**src/rtl/reg_bank_pkg.sv**
```systemverilog
// rtl/reg_bank_pkg.sv - shared widths, FSM encoding and port ids for the register bank arbiter
package reg_bank_pkg;

    localparam int ADDR_W = 15;
    localparam int DATA_W = 8;

    typedef enum logic [1:0] {
        ST_IDLE   = 2'd0,
        ST_ACCESS = 2'd1,
        ST_ACK    = 2'd2
    } state_t;

    localparam logic PORT_A = 1'b0;
    localparam logic PORT_B = 1'b1;

    // True when a byte address falls inside a bank of 'size' bytes.
    function automatic logic addr_in_range(input logic [ADDR_W-1:0] addr, input int size);
        logic [31:0] w_addr32;
        w_addr32 = 32'(addr);
        return w_addr32 < $unsigned(size);
    endfunction

endpackage

```
**src/rtl/rr_arbiter_2.sv**
```systemverilog
// rtl/rr_arbiter_2.sv - two-way round-robin grant selector
module rr_arbiter_2
    import reg_bank_pkg::*;
(
    input  logic i_req_a,
    input  logic i_req_b,
    input  logic i_ptr,
    output logic o_grant,
    output logic o_any_req
);

    // Contended requests follow the priority pointer; a lone request wins outright.
    always_comb begin
        o_any_req = i_req_a | i_req_b;
        if (i_req_a && i_req_b) begin
            o_grant = i_ptr;
        end else if (i_req_b) begin
            o_grant = PORT_B;
        end else begin
            o_grant = PORT_A;
        end
    end

endmodule

```
**src/rtl/reg_bank_arbiter.sv**
```systemverilog
// rtl/reg_bank_arbiter.sv - two-port arbitrated flip-flop register bank with flat image output
module reg_bank_arbiter
    import reg_bank_pkg::*;
#(
    parameter int REGISTER_BYTE_SIZE = 50
)
(
    input  logic                            clk,
    input  logic                            rst_n,
    input  logic                            a_req,
    input  logic                            a_we,
    input  logic [ADDR_W-1:0]               a_addr,
    input  logic [DATA_W-1:0]               a_wdata,
    input  logic                            b_req,
    input  logic                            b_we,
    input  logic [ADDR_W-1:0]               b_addr,
    input  logic [DATA_W-1:0]               b_wdata,
    output logic                            a_ack,
    output logic [DATA_W-1:0]               a_rdata,
    output logic                            a_err,
    output logic                            b_ack,
    output logic [DATA_W-1:0]               b_rdata,
    output logic                            b_err,
    output logic [8*REGISTER_BYTE_SIZE-1:0] Register_Bits
);

    state_t              r_state;
    logic                r_ptr;
    logic                r_port;
    logic                r_we;
    logic [ADDR_W-1:0]   r_addr;
    logic [DATA_W-1:0]   r_wdata;
    logic                r_a_ack;
    logic [DATA_W-1:0]   r_a_rdata;
    logic                r_a_err;
    logic                r_b_ack;
    logic [DATA_W-1:0]   r_b_rdata;
    logic                r_b_err;
    logic [DATA_W-1:0]   r_bank [REGISTER_BYTE_SIZE];

    logic                w_grant;
    logic                w_any_req;
    logic                w_in_range;
    logic [DATA_W-1:0]   w_rd_byte;

    rr_arbiter_2 u_rr_arbiter_2 (
        .i_req_a   (a_req),
        .i_req_b   (b_req),
        .i_ptr     (r_ptr),
        .o_grant   (w_grant),
        .o_any_req (w_any_req)
    );

    assign w_in_range = addr_in_range(r_addr, REGISTER_BYTE_SIZE);

    // Read mux over the latched address; out-of-range addresses match nothing and read as zero.
    always_comb begin
        w_rd_byte = '0;
        for (int i = 0; i < REGISTER_BYTE_SIZE; i++) begin
            if (r_addr == ADDR_W'(i)) begin
                w_rd_byte = r_bank[i];
            end
        end
    end

    // Arbitration FSM: latch the winner in IDLE, complete it in ACCESS, pulse ack and rotate priority in ACK.
    always_ff @(posedge clk or negedge rst_n) begin
        if (!rst_n) begin
            r_state   <= ST_IDLE;
            r_ptr     <= PORT_A;
            r_port    <= PORT_A;
            r_we      <= 1'b0;
            r_addr    <= '0;
            r_wdata   <= '0;
            r_a_ack   <= 1'b0;
            r_a_rdata <= '0;
            r_a_err   <= 1'b0;
            r_b_ack   <= 1'b0;
            r_b_rdata <= '0;
            r_b_err   <= 1'b0;
        end else begin
            case (r_state)
                ST_IDLE: begin
                    if (w_any_req) begin
                        r_port  <= w_grant;
                        r_we    <= (w_grant == PORT_B) ? b_we    : a_we;
                        r_addr  <= (w_grant == PORT_B) ? b_addr  : a_addr;
                        r_wdata <= (w_grant == PORT_B) ? b_wdata : a_wdata;
                        r_state <= ST_ACCESS;
                    end
                end
                ST_ACCESS: begin
                    if (r_port == PORT_A) begin
                        r_a_ack   <= 1'b1;
                        r_a_rdata <= w_in_range ? w_rd_byte : '0;
                        r_a_err   <= ~w_in_range;
                    end else begin
                        r_b_ack   <= 1'b1;
                        r_b_rdata <= w_in_range ? w_rd_byte : '0;
                        r_b_err   <= ~w_in_range;
                    end
                    r_state <= ST_ACK;
                end
                ST_ACK: begin
                    r_a_ack <= 1'b0;
                    r_b_ack <= 1'b0;
                    r_ptr   <= (r_port == PORT_A) ? PORT_B : PORT_A;
                    r_state <= ST_IDLE;
                end
                default: begin
                    r_a_ack <= 1'b0;
                    r_b_ack <= 1'b0;
                    r_state <= ST_IDLE;
                end
            endcase
        end
    end

    // Bank storage: the latched write lands during ACCESS; out-of-range writes are dropped.
    always_ff @(posedge clk or negedge rst_n) begin
        if (!rst_n) begin
            for (int i = 0; i < REGISTER_BYTE_SIZE; i++) begin
                r_bank[i] <= '0;
            end
        end else if (r_state == ST_ACCESS && r_we && w_in_range) begin
            for (int i = 0; i < REGISTER_BYTE_SIZE; i++) begin
                if (r_addr == ADDR_W'(i)) begin
                    r_bank[i] <= r_wdata;
                end
            end
        end
    end

    genvar g;
    generate
        for (g = 0; g < REGISTER_BYTE_SIZE; g++) begin : g_image
            assign Register_Bits[8*g +: 8] = r_bank[g];
        end
    endgenerate

    assign a_ack   = r_a_ack;
    assign a_rdata = r_a_rdata;
    assign a_err   = r_a_err;
    assign b_ack   = r_b_ack;
    assign b_rdata = r_b_rdata;
    assign b_err   = r_b_err;

endmodule

```
**config.mk**
```make
export PLATFORM = ihp-sg13g2
export DESIGN_NAME = reg_bank_arbiter
export DESIGN_NICKNAME = d
export VERILOG_FILES = /design/src/rtl/reg_bank_pkg.sv /design/src/rtl/rr_arbiter_2.sv /design/src/rtl/reg_bank_arbiter.sv
export SDC_FILE = /design/constraint.sdc
export NUM_CORES = 1
export LEC_CHECK = 0
export BUFFER_PORTS_ARGS = -buffer_cell sg13g2_buf_4
export CORE_MARGIN = 25
export CORE_UTILIZATION = 45
export DETAILED_ROUTE_END_ITERATION = 7
export PLACE_DENSITY = 0.66
export SLEW_MARGIN = 0
export SYNTH_ARGS = -nofsm -noshare
export SYNTH_HDL_FRONTEND = slang
export SYNTH_HIERARCHICAL = 1
export SYNTH_SLANG_ARGS = --single-unit
```
**constraint.sdc**
```tcl
create_clock -name clk -period 1.86 [get_ports clk]
set_input_delay 0.186 -clock clk [delete_from_list [all_inputs] [get_ports clk]]
set_output_delay 0.186 -clock clk [all_outputs]
set_load 0.02 [all_outputs]
```
# Yosys cells after proc, flatten, opt, wreduce, memory -nomap -nowiden
# Index checks and enable logic that the tools add are counted.
# totals
reg_bits	448
input_bits	52
out_inout_bits	420
elab_cells	244
# op_classes
order_cmp	1
eq_ne	54
muxes	63
bitwise_logic	4
reduce_logical	60
# ops
operator	count
$mux W8	52
$eq A15 B6 Y1 const B	18
$eq A15 B5 Y1 const B	16
$eq A15 B4 Y1 const B	8
$reduce_and A2 Y1	55
$eq A15 B3 Y1 const B	4
$eq A15 B2 Y1 const B	2
$eq A15 B1 Y1 const B	1
$logic_not A15 Y1	1
$lt A15 B6 Y1 const B	1
$mux W15	1
$mux W1	6
$ne A2 B2 Y1 const B	2
$pmux W1 S2	2
$pmux W2 S2	1
$logic_and A1 B1 Y1	3
$not A1 Y1	3
$eq A2 B1 Y1 const B	1
$eq A2 B2 Y1 const B	1
$logic_not A2 Y1	1
$mux W2	1
$ne A2 B1 Y1 const B	1
$or A1 B1 Y1	1

# Longest topological paths before layout
# Gate-level depths: netlist (run 1).
# logic_depth
depth_word	52
mapped_depth	13
mapped_depth_nobuf	7

# Cells and area by module
# Netlist (run 1), hierarchy kept.
# modules_own_cells
module	n_inst	cells_per_inst	area_each_um2	seq_area_each_um2
reg_bank_arbiter	1	1856	39916.4	21947.0
rr_arbiter_2	1	3	27.2	0.0

# Least setup slack after synthesis (run 1)
# Ideal clock, no wire load.
# synth_path
kind	flip-flop to flip-flop
from	register r_addr[8]
to	register r_bank (netlist bit Register_Bits[312])
setup_time_ns	0.119
arrival_ns	1.396
t_required_ns	1.741
path_slack_ns	0.345
path_stages_with_launch	13
path_buffers	5
period_less_slack_ns	1.515
cell_sequence	dfrbpq_1 -> nor4_2 -> nand2_2 -> buf_4 -> nor3_2 -> and3_2 -> buf_8 -> and2_2 -> buf_8 -> buf_16 -> nand2_2 -> buf_8 -> mux2_1
# synth_between
elab_chain_cells	3
elab_cells_between_ends	4
cone_classes	order compare: 1; eq/ne: 1; reduce/logical: 2
# synth_lines
item	line	text
start: declaration	reg_bank_arbiter.sv:31	logic [ADDR_W-1:0] r_addr;
start signal: assignment	reg_bank_arbiter.sv:87	r_addr <= (w_grant == PORT_B) ? b_addr : a_addr;
$lt A15 B6 Y1	reg_bank_pkg.sv:20	return w_addr32 < $unsigned(size);
$logic_and A1 B1 Y1	reg_bank_arbiter.sv:125	end else if (r_state == ST_ACCESS && r_we && w_in_range) begin
$reduce_and A2 Y1 (no line) *	-	
end signal: indexed assignment	reg_bank_arbiter.sv:128	r_bank[i] <= r_wdata;
end: declaration	reg_bank_arbiter.sv:39	logic [DATA_W-1:0] r_bank [REGISTER_BYTE_SIZE];
# Mark *: on every way between the ends. The rest lies on a longest branch, timed or not.
# A chain may end at the register's enable or synchronous reset.

# Worst setup path after layout (run 1)
# layout_path
from	register r_addr[1]
to	register r_a_rdata[5] (netlist: a_rdata[5])
# layout_between
elab_chain_cells	52
elab_cells_between_ends	102
cone_classes	order compare: 1; eq/ne: 49; mux: 51; reduce/logical: 1
# layout_lines
item	line	text
$logic_not A15 Y1	reg_bank_arbiter.sv:60	if (r_addr == ADDR_W'(i)) begin
$mux W8 (50 in a row)	reg_bank_arbiter.sv:60	
$mux W8 *	reg_bank_arbiter.sv:95	r_a_rdata <= w_in_range ? w_rd_byte : '0;
end signal: assignment	reg_bank_arbiter.sv:95	
end: declaration	reg_bank_arbiter.sv:34	logic [DATA_W-1:0] r_a_rdata;
# Marks and branches as above.

==> results.json, run 1 <==
{
  "coreArea_sq_mm": 0.0876,
  "worstMarginPinSlew_ps": 466,
  "fin_skew_ps": 8.17,
  "syn_avg_cell_area_sq_um": 21.5,
  "cts_tree": "done",
  "portBuffers": 471,
  "ant_nets": 0,
  "path_cells": "buf_8 > nor2b_2 > buf_1 > and2_1 > buf_8 > a221oi_1 > o21ai_1 > or3_1 > nor4_2 > buf_2 > a21oi_1",
  "cp.required_ps": 2020,
  "period_needed_ps": 1840,
  "rows": 78,
  "gp_congestion": 0.616,
  "peakVddDrop_mv": 10.8,
  "place_hpwl_mm": 116,
  "fin_area_sq_mm": 0.0508,
  "overflow": 0,
  "cts.sinks": 448,
  "ios": 472,
  "clock_latency_ps": 290,
  "synthSimpleGateAreaFrac": 0.112,
  "grtUsageTotal": 0.145,
  "synth.mux.area_fraction": 0.194,
  "netlist_area_sq_mm": 0.0399,
  "critPathKind": "reg -> reg",
  "synth_seq_area_share": 0.549,
  "die_h_um": 348,
  "antenna_found_initial": 0,
  "max-cap-violations": 0,
  "period_share": 0.987,
  "start_kind": "flip-flop",
  "drt-pass1-iter-count": 5,
  "hp-start": "b_addr[13]",
  "layout_commonest_cell": "buf_4",
  "h-tree-depth": 3,
  "grt_pass1_vias": 18847,
  "start_util": 0.456,
  "yosys_warnings": 4,
  "grt_max_degree": 9,
  "status": "completed",
  "cts_made_buffers": 65,
  "arrival_ps": 2000,
  "power_density_mw_per_mm2": 531,
  "viasPerCell": 7.38,
  "cpMaxStageDelayCell": "nor4_2",
  "synthCells": 1859,
  "synth_xor_area_frac": 0,
  "p_leak_nw": 2750,
  "synth_comb_area_leader": "multiplexers",
  "total_power_w": 0.0270,
  "fin_nets": 2625,
  "endpoint_kind": "flip-flop",
  "finalSetupViolations": 0,
  "r2r_end": "a_rdata[5]$_DFFE_PN0P_",
  "crit_path_frequent_cell": "buf_8",
  "postPlaceCellArea_sq_mm": 0.0475,
  "drv_fanout": 0,
  "ys_types": 33,
  "post-route-drc-count": 0,
  "hp-class": "in -> reg",
  "grt_pass1_wl_mm": 188,
  "r2r_slack_ps": 20,
  "max_slew_margin": 0.814,
  "finalHoldViolations": 0,
  "worstPathMaxFanout": 8,
  "initialDrtViolationCount": 1851,
  "hold_depth": 3,
  "rr_startpoint": "r_addr[1]$_DFFE_PN0P_",
  "syn_to_final_growth_pct": 27.1,
  "max_freq_ghz": 0.545,
  "ff2ff_path_depth": 11,
  "nWellTaps": 0,
  "cts.clk_slew.worst_paths_ps": 30,
  "via_count": 18984,
  "synth-seq-cells": 448,
  "wire_per_inst_um": 54.2,
  "synth_fp_nets": 1911,
  "clockBufferDepth": 3,
  "num_antenna_cells": 0,
  "dieWidth_um": 348,
  "synth_compound_area_frac": 0.0683,
  "worst_hold_slack_ps": 126,
  "cts_root_buf": "buf_16",
  "cts_hold_buf": 0,
  "cp_slowest_stage_delay_ps": 250,
  "maxSlewViolCount": 0,
  "holdPathEnd": "r_addr[13]$_DFFE_PN0P_",
  "wl_mm": 139,
  "layout_common_cells": "510 x buf_4, 445 x dfrbpq_1, 428 x mux2_1",
  "fin_util": 0.580,
  "drive_above_1_share": 0.292,
  "die-area_sq_mm": 0.121
}
==> cells in the mapped netlist <==
| master | instances | share of area |
|---|---|---|
| a21o_1 | 20 | 0.0064 |
| a21oi_1 | 70 | 0.016 |
| a221oi_1 | 18 | 0.0065 |
| a22oi_1 | 107 | 0.029 |
| and2_1 | 43 | 0.0098 |
| and2_2 | 3 | 0.00082 |
| and3_1 | 10 | 0.0032 |
| and3_2 | 1 | 0.00032 |
| and4_1 | 8 | 0.0029 |
| buf_1 | 96 | 0.017 |
| buf_16 | 3 | 0.0034 |
| buf_2 | 52 | 0.012 |
| buf_4 | 38 | 0.014 |
| buf_8 | 45 | 0.027 |
| dfrbpq_1 | 448 | 0.55 |
| inv_1 | 18 | 0.0025 |
| mux2_1 | 428 | 0.19 |
| nand2_1 | 60 | 0.011 |
| nand2_2 | 31 | 0.0084 |
| nand2b_1 | 16 | 0.0036 |
| nand3_1 | 106 | 0.024 |
| nand3b_1 | 16 | 0.0051 |
| nand4_1 | 46 | 0.013 |
| nor2_1 | 53 | 0.0096 |
| nor2b_1 | 33 | 0.0075 |
| nor3_1 | 11 | 0.0025 |
| nor3_2 | 3 | 0.0012 |
| nor4_1 | 14 | 0.0038 |
| nor4_2 | 4 | 0.0022 |
| o21ai_1 | 46 | 0.010 |
| or2_1 | 3 | 0.00068 |
| or3_1 | 3 | 0.00095 |
| or4_1 | 6 | 0.0022 |
==> area by class of cell <==
| type | instances | area [sq um] |
|---|---|---|
| Clock buffer | 65 | 2950 |
| Fill cell | 4393 | 36800 |
| Inverter | 18 | 102 |
| Multi-Input combinational cell | 1159 | 15100 |
| Sequential cell | 448 | 22000 |
| Timing Repair Buffer | 881 | 10700 |
==> worst max-delay path by stage <==
stage | from | to | slack (ps) | cells after the start
floorplan | r_addr[8]$_DFFE_PN0P_ | Register_Bits[312]$_DFFE_PN0P_ | 350 | 12
global placement | r_addr[2]$_DFFE_PN0P_ | a_rdata[0]$_DFFE_PN0P_ | -200 | 10
detailed placement | r_addr[2]$_DFFE_PN0P_ | a_rdata[0]$_DFFE_PN0P_ | -240 | 10
CTS | r_addr[3]$_DFFE_PN0P_ | a_rdata[0]$_DFFE_PN0P_ | 1 | 9
global route | r_addr[3]$_DFFE_PN0P_ | a_rdata[0]$_DFFE_PN0P_ | -40 | 9
finish | r_addr[1]$_DFFE_PN0P_ | a_rdata[5]$_DFFE_PN0P_ | 20 | 11
==> through the flow <==
stage / setup WS [ps] / cells / TNS, ps
2_1_floorplan: 345 / 1859 / 0
3_3_place_gp: -200 / 2498 / -909
3_5_place_dp: -244 / 2498 / -1290
4_1_cts: 1.15 / 2562 / 0
5_1_grt: -39.5 / 2571 / -92.6
6_report: 24.8 / 2571 / 0
==> flip-flops by register name, summed over array words and instances (netlist names), 2 cells and up <==
register and cells:
Register_Bits 400, r_addr 15, a_rdata 8, b_rdata 8
r_wdata 8, r_state 2
==> report_power, final <==
group / switching, W / total (W) / internal, W
combinational: 0.00341 / 0.00499 / 0.00158
sequential: 0.000440 / 0.0141 / 0.0137
clock: 0.00277 / 0.00785 / 0.00508
==> critical path: cells and delay by family (launching register included) <==
| family | cells | cell delay [ps] |
|---|---|---|
| AOI/OAI and AO/OA | 3 | 420 |
| DFF | 1 | 190 |
| buffers and inverters | 4 | 430 |
| and+or+nand+nor | 4 | 670 |
==> repair_timing <==
action | in CTS | in global routing
gates resized for setup | 27 | 43
pin swaps | 10 | 22
endpoints found under the hold margin | 0 | 0
setup buffers | 0 | 9
cloned | 0 | 0
setup endpoints to repair | 16 | 24
==> routing by layer <==
| layer | vias up | routed length, um | GRT usage |
|---|---|---|---|
| Metal1 | 8456 | - | - |
| Metal2 | 9300 | 62700 | 0.332 |
| Metal3 | 1157 | 64400 | 0.239 |
| Metal4 | 71 | 11300 | 0.0151 |
| Metal5 | - | 946 | 0.00264 |
==> cells by family (layout without fill, tap and decap cells) <==
kind of cell | Yosys count | in the layout
AND/OR/NAND/NOR | 470 | 470
buffers and inverters | 252 | 964
multiplexers | 428 | 428
AO/OA/AOI/OAI | 261 | 261
flip-flops | 448 | 448
No activity file was read; power rests on OpenSTA's default activity.
==> inputs of run 2 (changes only) <==
--- a/config.mk
+++ b/config.mk
@@ -6,8 +6,10 @@
 export NUM_CORES = 1
 export LEC_CHECK = 0
 export BUFFER_PORTS_ARGS = -buffer_cell sg13g2_buf_4
+export CAP_MARGIN = 20
 export CORE_MARGIN = 25
 export CORE_UTILIZATION = 45
+export CTS_BUF_LIST = sg13g2_buf_2 sg13g2_buf_4 sg13g2_buf_8
 export DETAILED_ROUTE_END_ITERATION = 7
 export PLACE_DENSITY = 0.66
 export SLEW_MARGIN = 0
==> results.json, run 2 (same netlist as run 1, synthesis figures left out) <==
{
  "status": "completed",
  "critPathKind": "reg -> reg",
  "rows": 78,
  "antenna_found_initial": 0,
  "viasPerCell": 7.37,
  "pre_cts_ws_ps": -244,
  "max_slew_margin": 0.816,
  "finalHoldViolations": 0,
  "worst_hold_slack_ps": 83.1,
  "drv_fanout": 0,
  "h-tree-depth": 3,
  "cts.sinks": 448,
  "die-area_sq_mm": 0.121,
  "via_count": 18943,
  "endpoint_kind": "flip-flop",
  "metal4_usage": 0.0133,
  "period_needed_ps": 1820,
  "ios": 472,
  "grtUsageTotal": 0.145,
  "grt_max_degree": 9,
  "worstPathMaxFanout": 8,
  "p_leak_nw": 2780,
  "layout_commonest_cell": "buf_4",
  "place_hpwl_mm": 116,
  "nWellTaps": 0,
  "metal3_usage": 0.240,
  "start_util": 0.456,
  "wl_mm": 139,
  "largest_register_ffs": 400,
  "wire_per_inst_um": 54.1,
  "worstMarginPinSlew_ps": 460,
  "drt-metal2-wl_mm": 62.6,
  "dieWidth_um": 348,
  "power_density_mw_per_mm2": 486,
  "syn_to_final_growth_pct": 23.6,
  "fin_util": 0.564,
  "portBuffers": 471,
  "period_share": 0.976,
  "arrival_ps": 2020,
  "hp-class": "in -> reg",
  "layout_common_cells": "509 x buf_4, 445 x dfrbpq_1, 428 x mux2_1",
  "cts_root_buf": "buf_8",
  "cts_tree": "done",
  "clockBufferDepth": 3,
  "coreArea_sq_mm": 0.0876,
  "die_h_um": 348,
  "cp.required_ps": 2060,
  "post-route-drc-count": 0,
  "max_freq_ghz": 0.551,
  "cts.clk_slew.worst_paths_ps": 30,
  "fin_tns_setup_ps": 0,
  "fin_nets": 2625,
  "peakVddDrop_mv": 12.1,
  "grt_pass1_wl_mm": 188,
  "ant_nets": 0,
  "gp_congestion": 0.616,
  "clock_latency_ps": 330,
  "initialDrtViolationCount": 1956,
  "max-cap-violations": 0,
  "grt_busiest_layer": "Metal2",
  "grt_pass1_vias": 18787,
  "fin_skew_ps": 10.9,
  "postPlaceCellArea_sq_mm": 0.0475,
  "overflow": 0,
  "finalSetupViolations": 0,
  "wl_metal4_mm": 10.9,
  "start_kind": "flip-flop",
  "dr_wl_metal3_mm": 64.8,
  "num_antenna_cells": 0,
  "worst_slack_ps": 44.7,
  "cts_made_buffers": 65,
  "maxSlewViolCount": 0,
  "drive_above_1_share": 0.293,
  "use_metal2": 0.332,
  "fin_area_sq_mm": 0.0494,
  "fillers": 4547,
  "drt-pass1-iter-count": 5
}
==> run 2: area by class of cell <==
class | count | area, sq um | share of cell area
clock buffers | 65 | 1530 | 0.0310
flip-flops and latches | 448 | 22000 | 0.445
repair buffers | 881 | 10700 | 0.217
inverters | 18 | 102 | 0.00206
multi-input cells | 1159 | 15100 | 0.306
==> run 2: report_power, final <==
part           internal [W]  switching, W  total, W
Combinational       0.00158       0.00341   0.00499
Clock               0.00257       0.00237   0.00495
Sequential           0.0136      0.000452    0.0141
Total                0.0178       0.00623    0.0240
==> run 2: timing repair <==
item	4_1_cts	5_1_grt
setup endpoints to repair	15	26
setup buffers	0	10
resized for setup	25	45
pin swaps	9	20
hold buffers	0	0
==> run 2: routing by layer <==
metal   vias up  share of wire
Metal5        -         0.0059
Metal4       53          0.079
Metal3     1165           0.47
Metal2     9279           0.45
Metal1     8446              -
==> run 2: metrics by stage <==
step | cells | power, W
CTS | 2562 | 0.0237
global placement | 2498 | 0.0188
detailed placement | 2498 | 0.0188
global route | 2571 | 0.0246
finish | 2571 | 0.0240
floorplan | 1859 | 0.0166
==> run 2: final timing paths <==
kind / from / end / slack [ps] / cells after the start
max: r_addr[1]$_DFFE_PN0P_ / b_rdata[0]$_DFFE_PN0P_ / 40 / 11
min reg2reg: b_rdata[7]$_DFFE_PN0P_ / b_rdata[7]$_DFFE_PN0P_ / 290 / 2
max in group asynchronous: rst_n / b_ack$_DFFE_PN0P_ / 940 / 4
min in group asynchronous: rst_n / Register_Bits[55]$_DFFE_PN0P_ / 280 / 2
min: b_addr[12] / r_addr[12]$_DFFE_PN0P_ / 80 / 3
max reg2reg: r_addr[1]$_DFFE_PN0P_ / b_rdata[0]$_DFFE_PN0P_ / 40 / 11
==> run 2: worst max-delay path: stages, from the launching register on <==
cell and delay (ps):
dfrbpq_1 190, buf_8 90, nor2b_2 110, buf_4 110, buf_2 140, nand3_1 70, nand3_1 180, a21oi_2 150
nand4_1 180, nor4_2 270, buf_2 140, a21oi_1 60
==> inputs of run 3 (changes only) <==
--- a/config.mk
+++ b/config.mk
@@ -11,6 +11,7 @@
 export CORE_UTILIZATION = 45
 export CTS_BUF_LIST = sg13g2_buf_2 sg13g2_buf_4 sg13g2_buf_8
 export DETAILED_ROUTE_END_ITERATION = 7
+export MAX_ROUTING_LAYER = Metal4
 export PLACE_DENSITY = 0.66
 export SLEW_MARGIN = 0
 export SYNTH_ARGS = -nofsm -noshare
==> results.json, run 3 (same netlist as run 1, synthesis figures left out) <==
{
  "worst_slack_ps": -35.8,
  "clock_latency_ps": 330,
  "clockBufferDepth": 3,
  "internal_power_w": 0.0178,
  "syn_to_final_growth_pct": 23.8,
  "drt-pass1-iter-count": 5,
  "wl_mm": 140,
  "path_cells": "buf_8 > buf_4 > mux2_1 > a221oi_1 > nand3b_1 > nand4_1 > nor4_2 > buf_2 > a21oi_1",
  "r2r_slack_ps": -40,
  "netSwitchingFraction": 0.260,
  "viasPerCell": 7.40,
  "max_freq_ghz": 0.527,
  "largest_register_ffs": 400,
  "nWellTaps": 0,
  "cts_root_buf": "buf_8",
  "h-tree-depth": 3,
  "maxSlewViolCount": 0,
  "hp-class": "in -> reg",
  "place_hpwl_mm": 116,
  "worstSetupStartpoint": "r_addr[0]$_DFFE_PN0P_",
  "fin_util": 0.565,
  "num_antenna_cells": 0,
  "finalSetupViolations": 2,
  "ff2ff_path_depth": 9,
  "finalHoldViolations": 0,
  "layout.cells.non_filler": 2578,
  "drv_fanout": 0,
  "initialDrtViolationCount": 2076,
  "worstMarginPinSlew_ps": 474,
  "period_needed_ps": 1900,
  "p_sw_w": 0.00628,
  "dieWidth_um": 348,
  "start_kind": "flip-flop",
  "multi_input_area_sq_mm": 0.0151,
  "power_frac_comb": 0.209,
  "grt_pass1_wl_mm": 188,
  "overflow": 0,
  "grtUsageTotal": 0.200,
  "cts_tree": "done",
  "grt_max_degree": 9,
  "post-route-drc-count": 0,
  "status": "finished with violations",
  "p_leak_nw": 2770,
  "coreArea_sq_mm": 0.0876,
  "cts_hold_buf": 0,
  "critPathKind": "reg -> reg",
  "cts.sinks": 448,
  "pre_cts_ws_ps": -244,
  "placed_cells": 2498,
  "gp_congestion": 0.781,
  "rr_startpoint": "r_addr[0]$_DFFE_PN0P_",
  "period_share": 1.02,
  "fin_nets": 2632,
  "cp.required_ps": 2070,
  "wire_per_inst_um": 54.2,
  "power_density_mw_per_mm2": 487,
  "arrival_ps": 2100,
  "peakVddDrop_mv": 12.6,
  "cp-endpoint": "b_rdata[0]$_DFFE_PN0P_",
  "p_clk_frac": 0.206,
  "cp_slowest_stage_delay_ps": 270,
  "endpoint_kind": "flip-flop",
  "max-cap-violations": 0,
  "antenna_found_initial": 0,
  "ff_latch_area_sq_mm": 0.0220,
  "die_h_um": 348,
  "worstPathMaxFanout": 8,
  "r2r_end": "b_rdata[0]$_DFFE_PN0P_",
  "fin_skew_ps": 8.93,
  "max_slew_margin": 0.811,
  "pwr-share-seq": 0.585,
  "ios": 472,
  "die-area_sq_mm": 0.121,
  "start_util": 0.456,
  "fillers": 4552,
  "ant_nets": 0,
  "violations": "negative setup slack",
  "rows": 78,
  "cts_made_buffers": 65,
  "portBuffers": 471,
  "cts.clk_slew.worst_paths_ps": 30,
  "cpMaxStageDelayCell": "a221oi_1",
  "layout_commonest_cell": "buf_4",
  "total_power_w": 0.0241,
  "grt_pass1_vias": 18885,
  "via_count": 19066,
  "drive_above_1_share": 0.291,
  "layout_common_cells": "514 x buf_4, 444 x dfrbpq_1, 428 x mux2_1"
}
-- run 3: layout make-up --
class | count | area share
Clock buffer | 65 | 0.0310
Timing Repair Buffer | 888 | 0.218
Inverter | 18 | 0.00205
Sequential cell | 448 | 0.444
Multi-Input combinational cell | 1159 | 0.305
-- run 3: timing repair --
| action | CTS | global route |
|---|---|---|
| setup buffers | 0 | 17 |
| pin swaps | 9 | 26 |
| setup endpoints to repair | 15 | 26 |
| gates resized for setup | 25 | 48 |
-- run 3: how the worst min path moves through the flow --
stage / from / end / slack, ps / depth (start not counted)
2_1_floorplan: rst_n / Register_Bits[0]$_DFFE_PN0P_ / 280 / 0
3_3_place_gp: b_rdata[7]$_DFFE_PN0P_ / b_rdata[7]$_DFFE_PN0P_ / 280 / 2
3_5_place_dp: b_rdata[7]$_DFFE_PN0P_ / b_rdata[7]$_DFFE_PN0P_ / 280 / 2
4_1_cts: b_addr[12] / r_addr[12]$_DFFE_PN0P_ / 50 / 3
5_1_grt: b_addr[11] / r_addr[11]$_DFFE_PN0P_ / 30 / 3
6_report: b_addr[12] / r_addr[12]$_DFFE_PN0P_ / 80 / 3
-- run 3: metal layers --
layer,routed length (um),global-route usage,up-vias
Metal1,-,-,8457
Metal2,63700,0.338,9469
Metal3,65600,0.242,1140
Metal4,10300,0.00897,0
Metal5,0,-,-
-- run 3: metrics by stage --
stage / setup TNS (ps) / hold WS, ps / cell area, sq um
floorplan: 0 / 280 / 39900
global placement: -909 / 279 / 47500
detailed placement: -1290 / 283 / 47500
CTS: 0 / 46.1 / 49200
global route: -58.0 / 29.7 / 49500
finish: -70.7 / 78.5 / 49500
-- run 3: critical path, delay by kind of cell, from the launching register on --
kind / cells / cell delay (ps)
compound gates: 2 / 330
mux: 1 / 180
flops: 1 / 260
buf+inv: 3 / 380
simple gates: 3 / 610
-- run 3: power by group through the flow --
stage,Clock [W],Sequential (W),Combinational [W]
after floorplan,0,0.0140,0.00261
after global placement,0,0.0142,0.00459
after detailed placement,0,0.0142,0.00465
after CTS,0.00489,0.0141,0.00469
after global routing,0.00521,0.0141,0.00527
final,0.00496,0.0141,0.00505
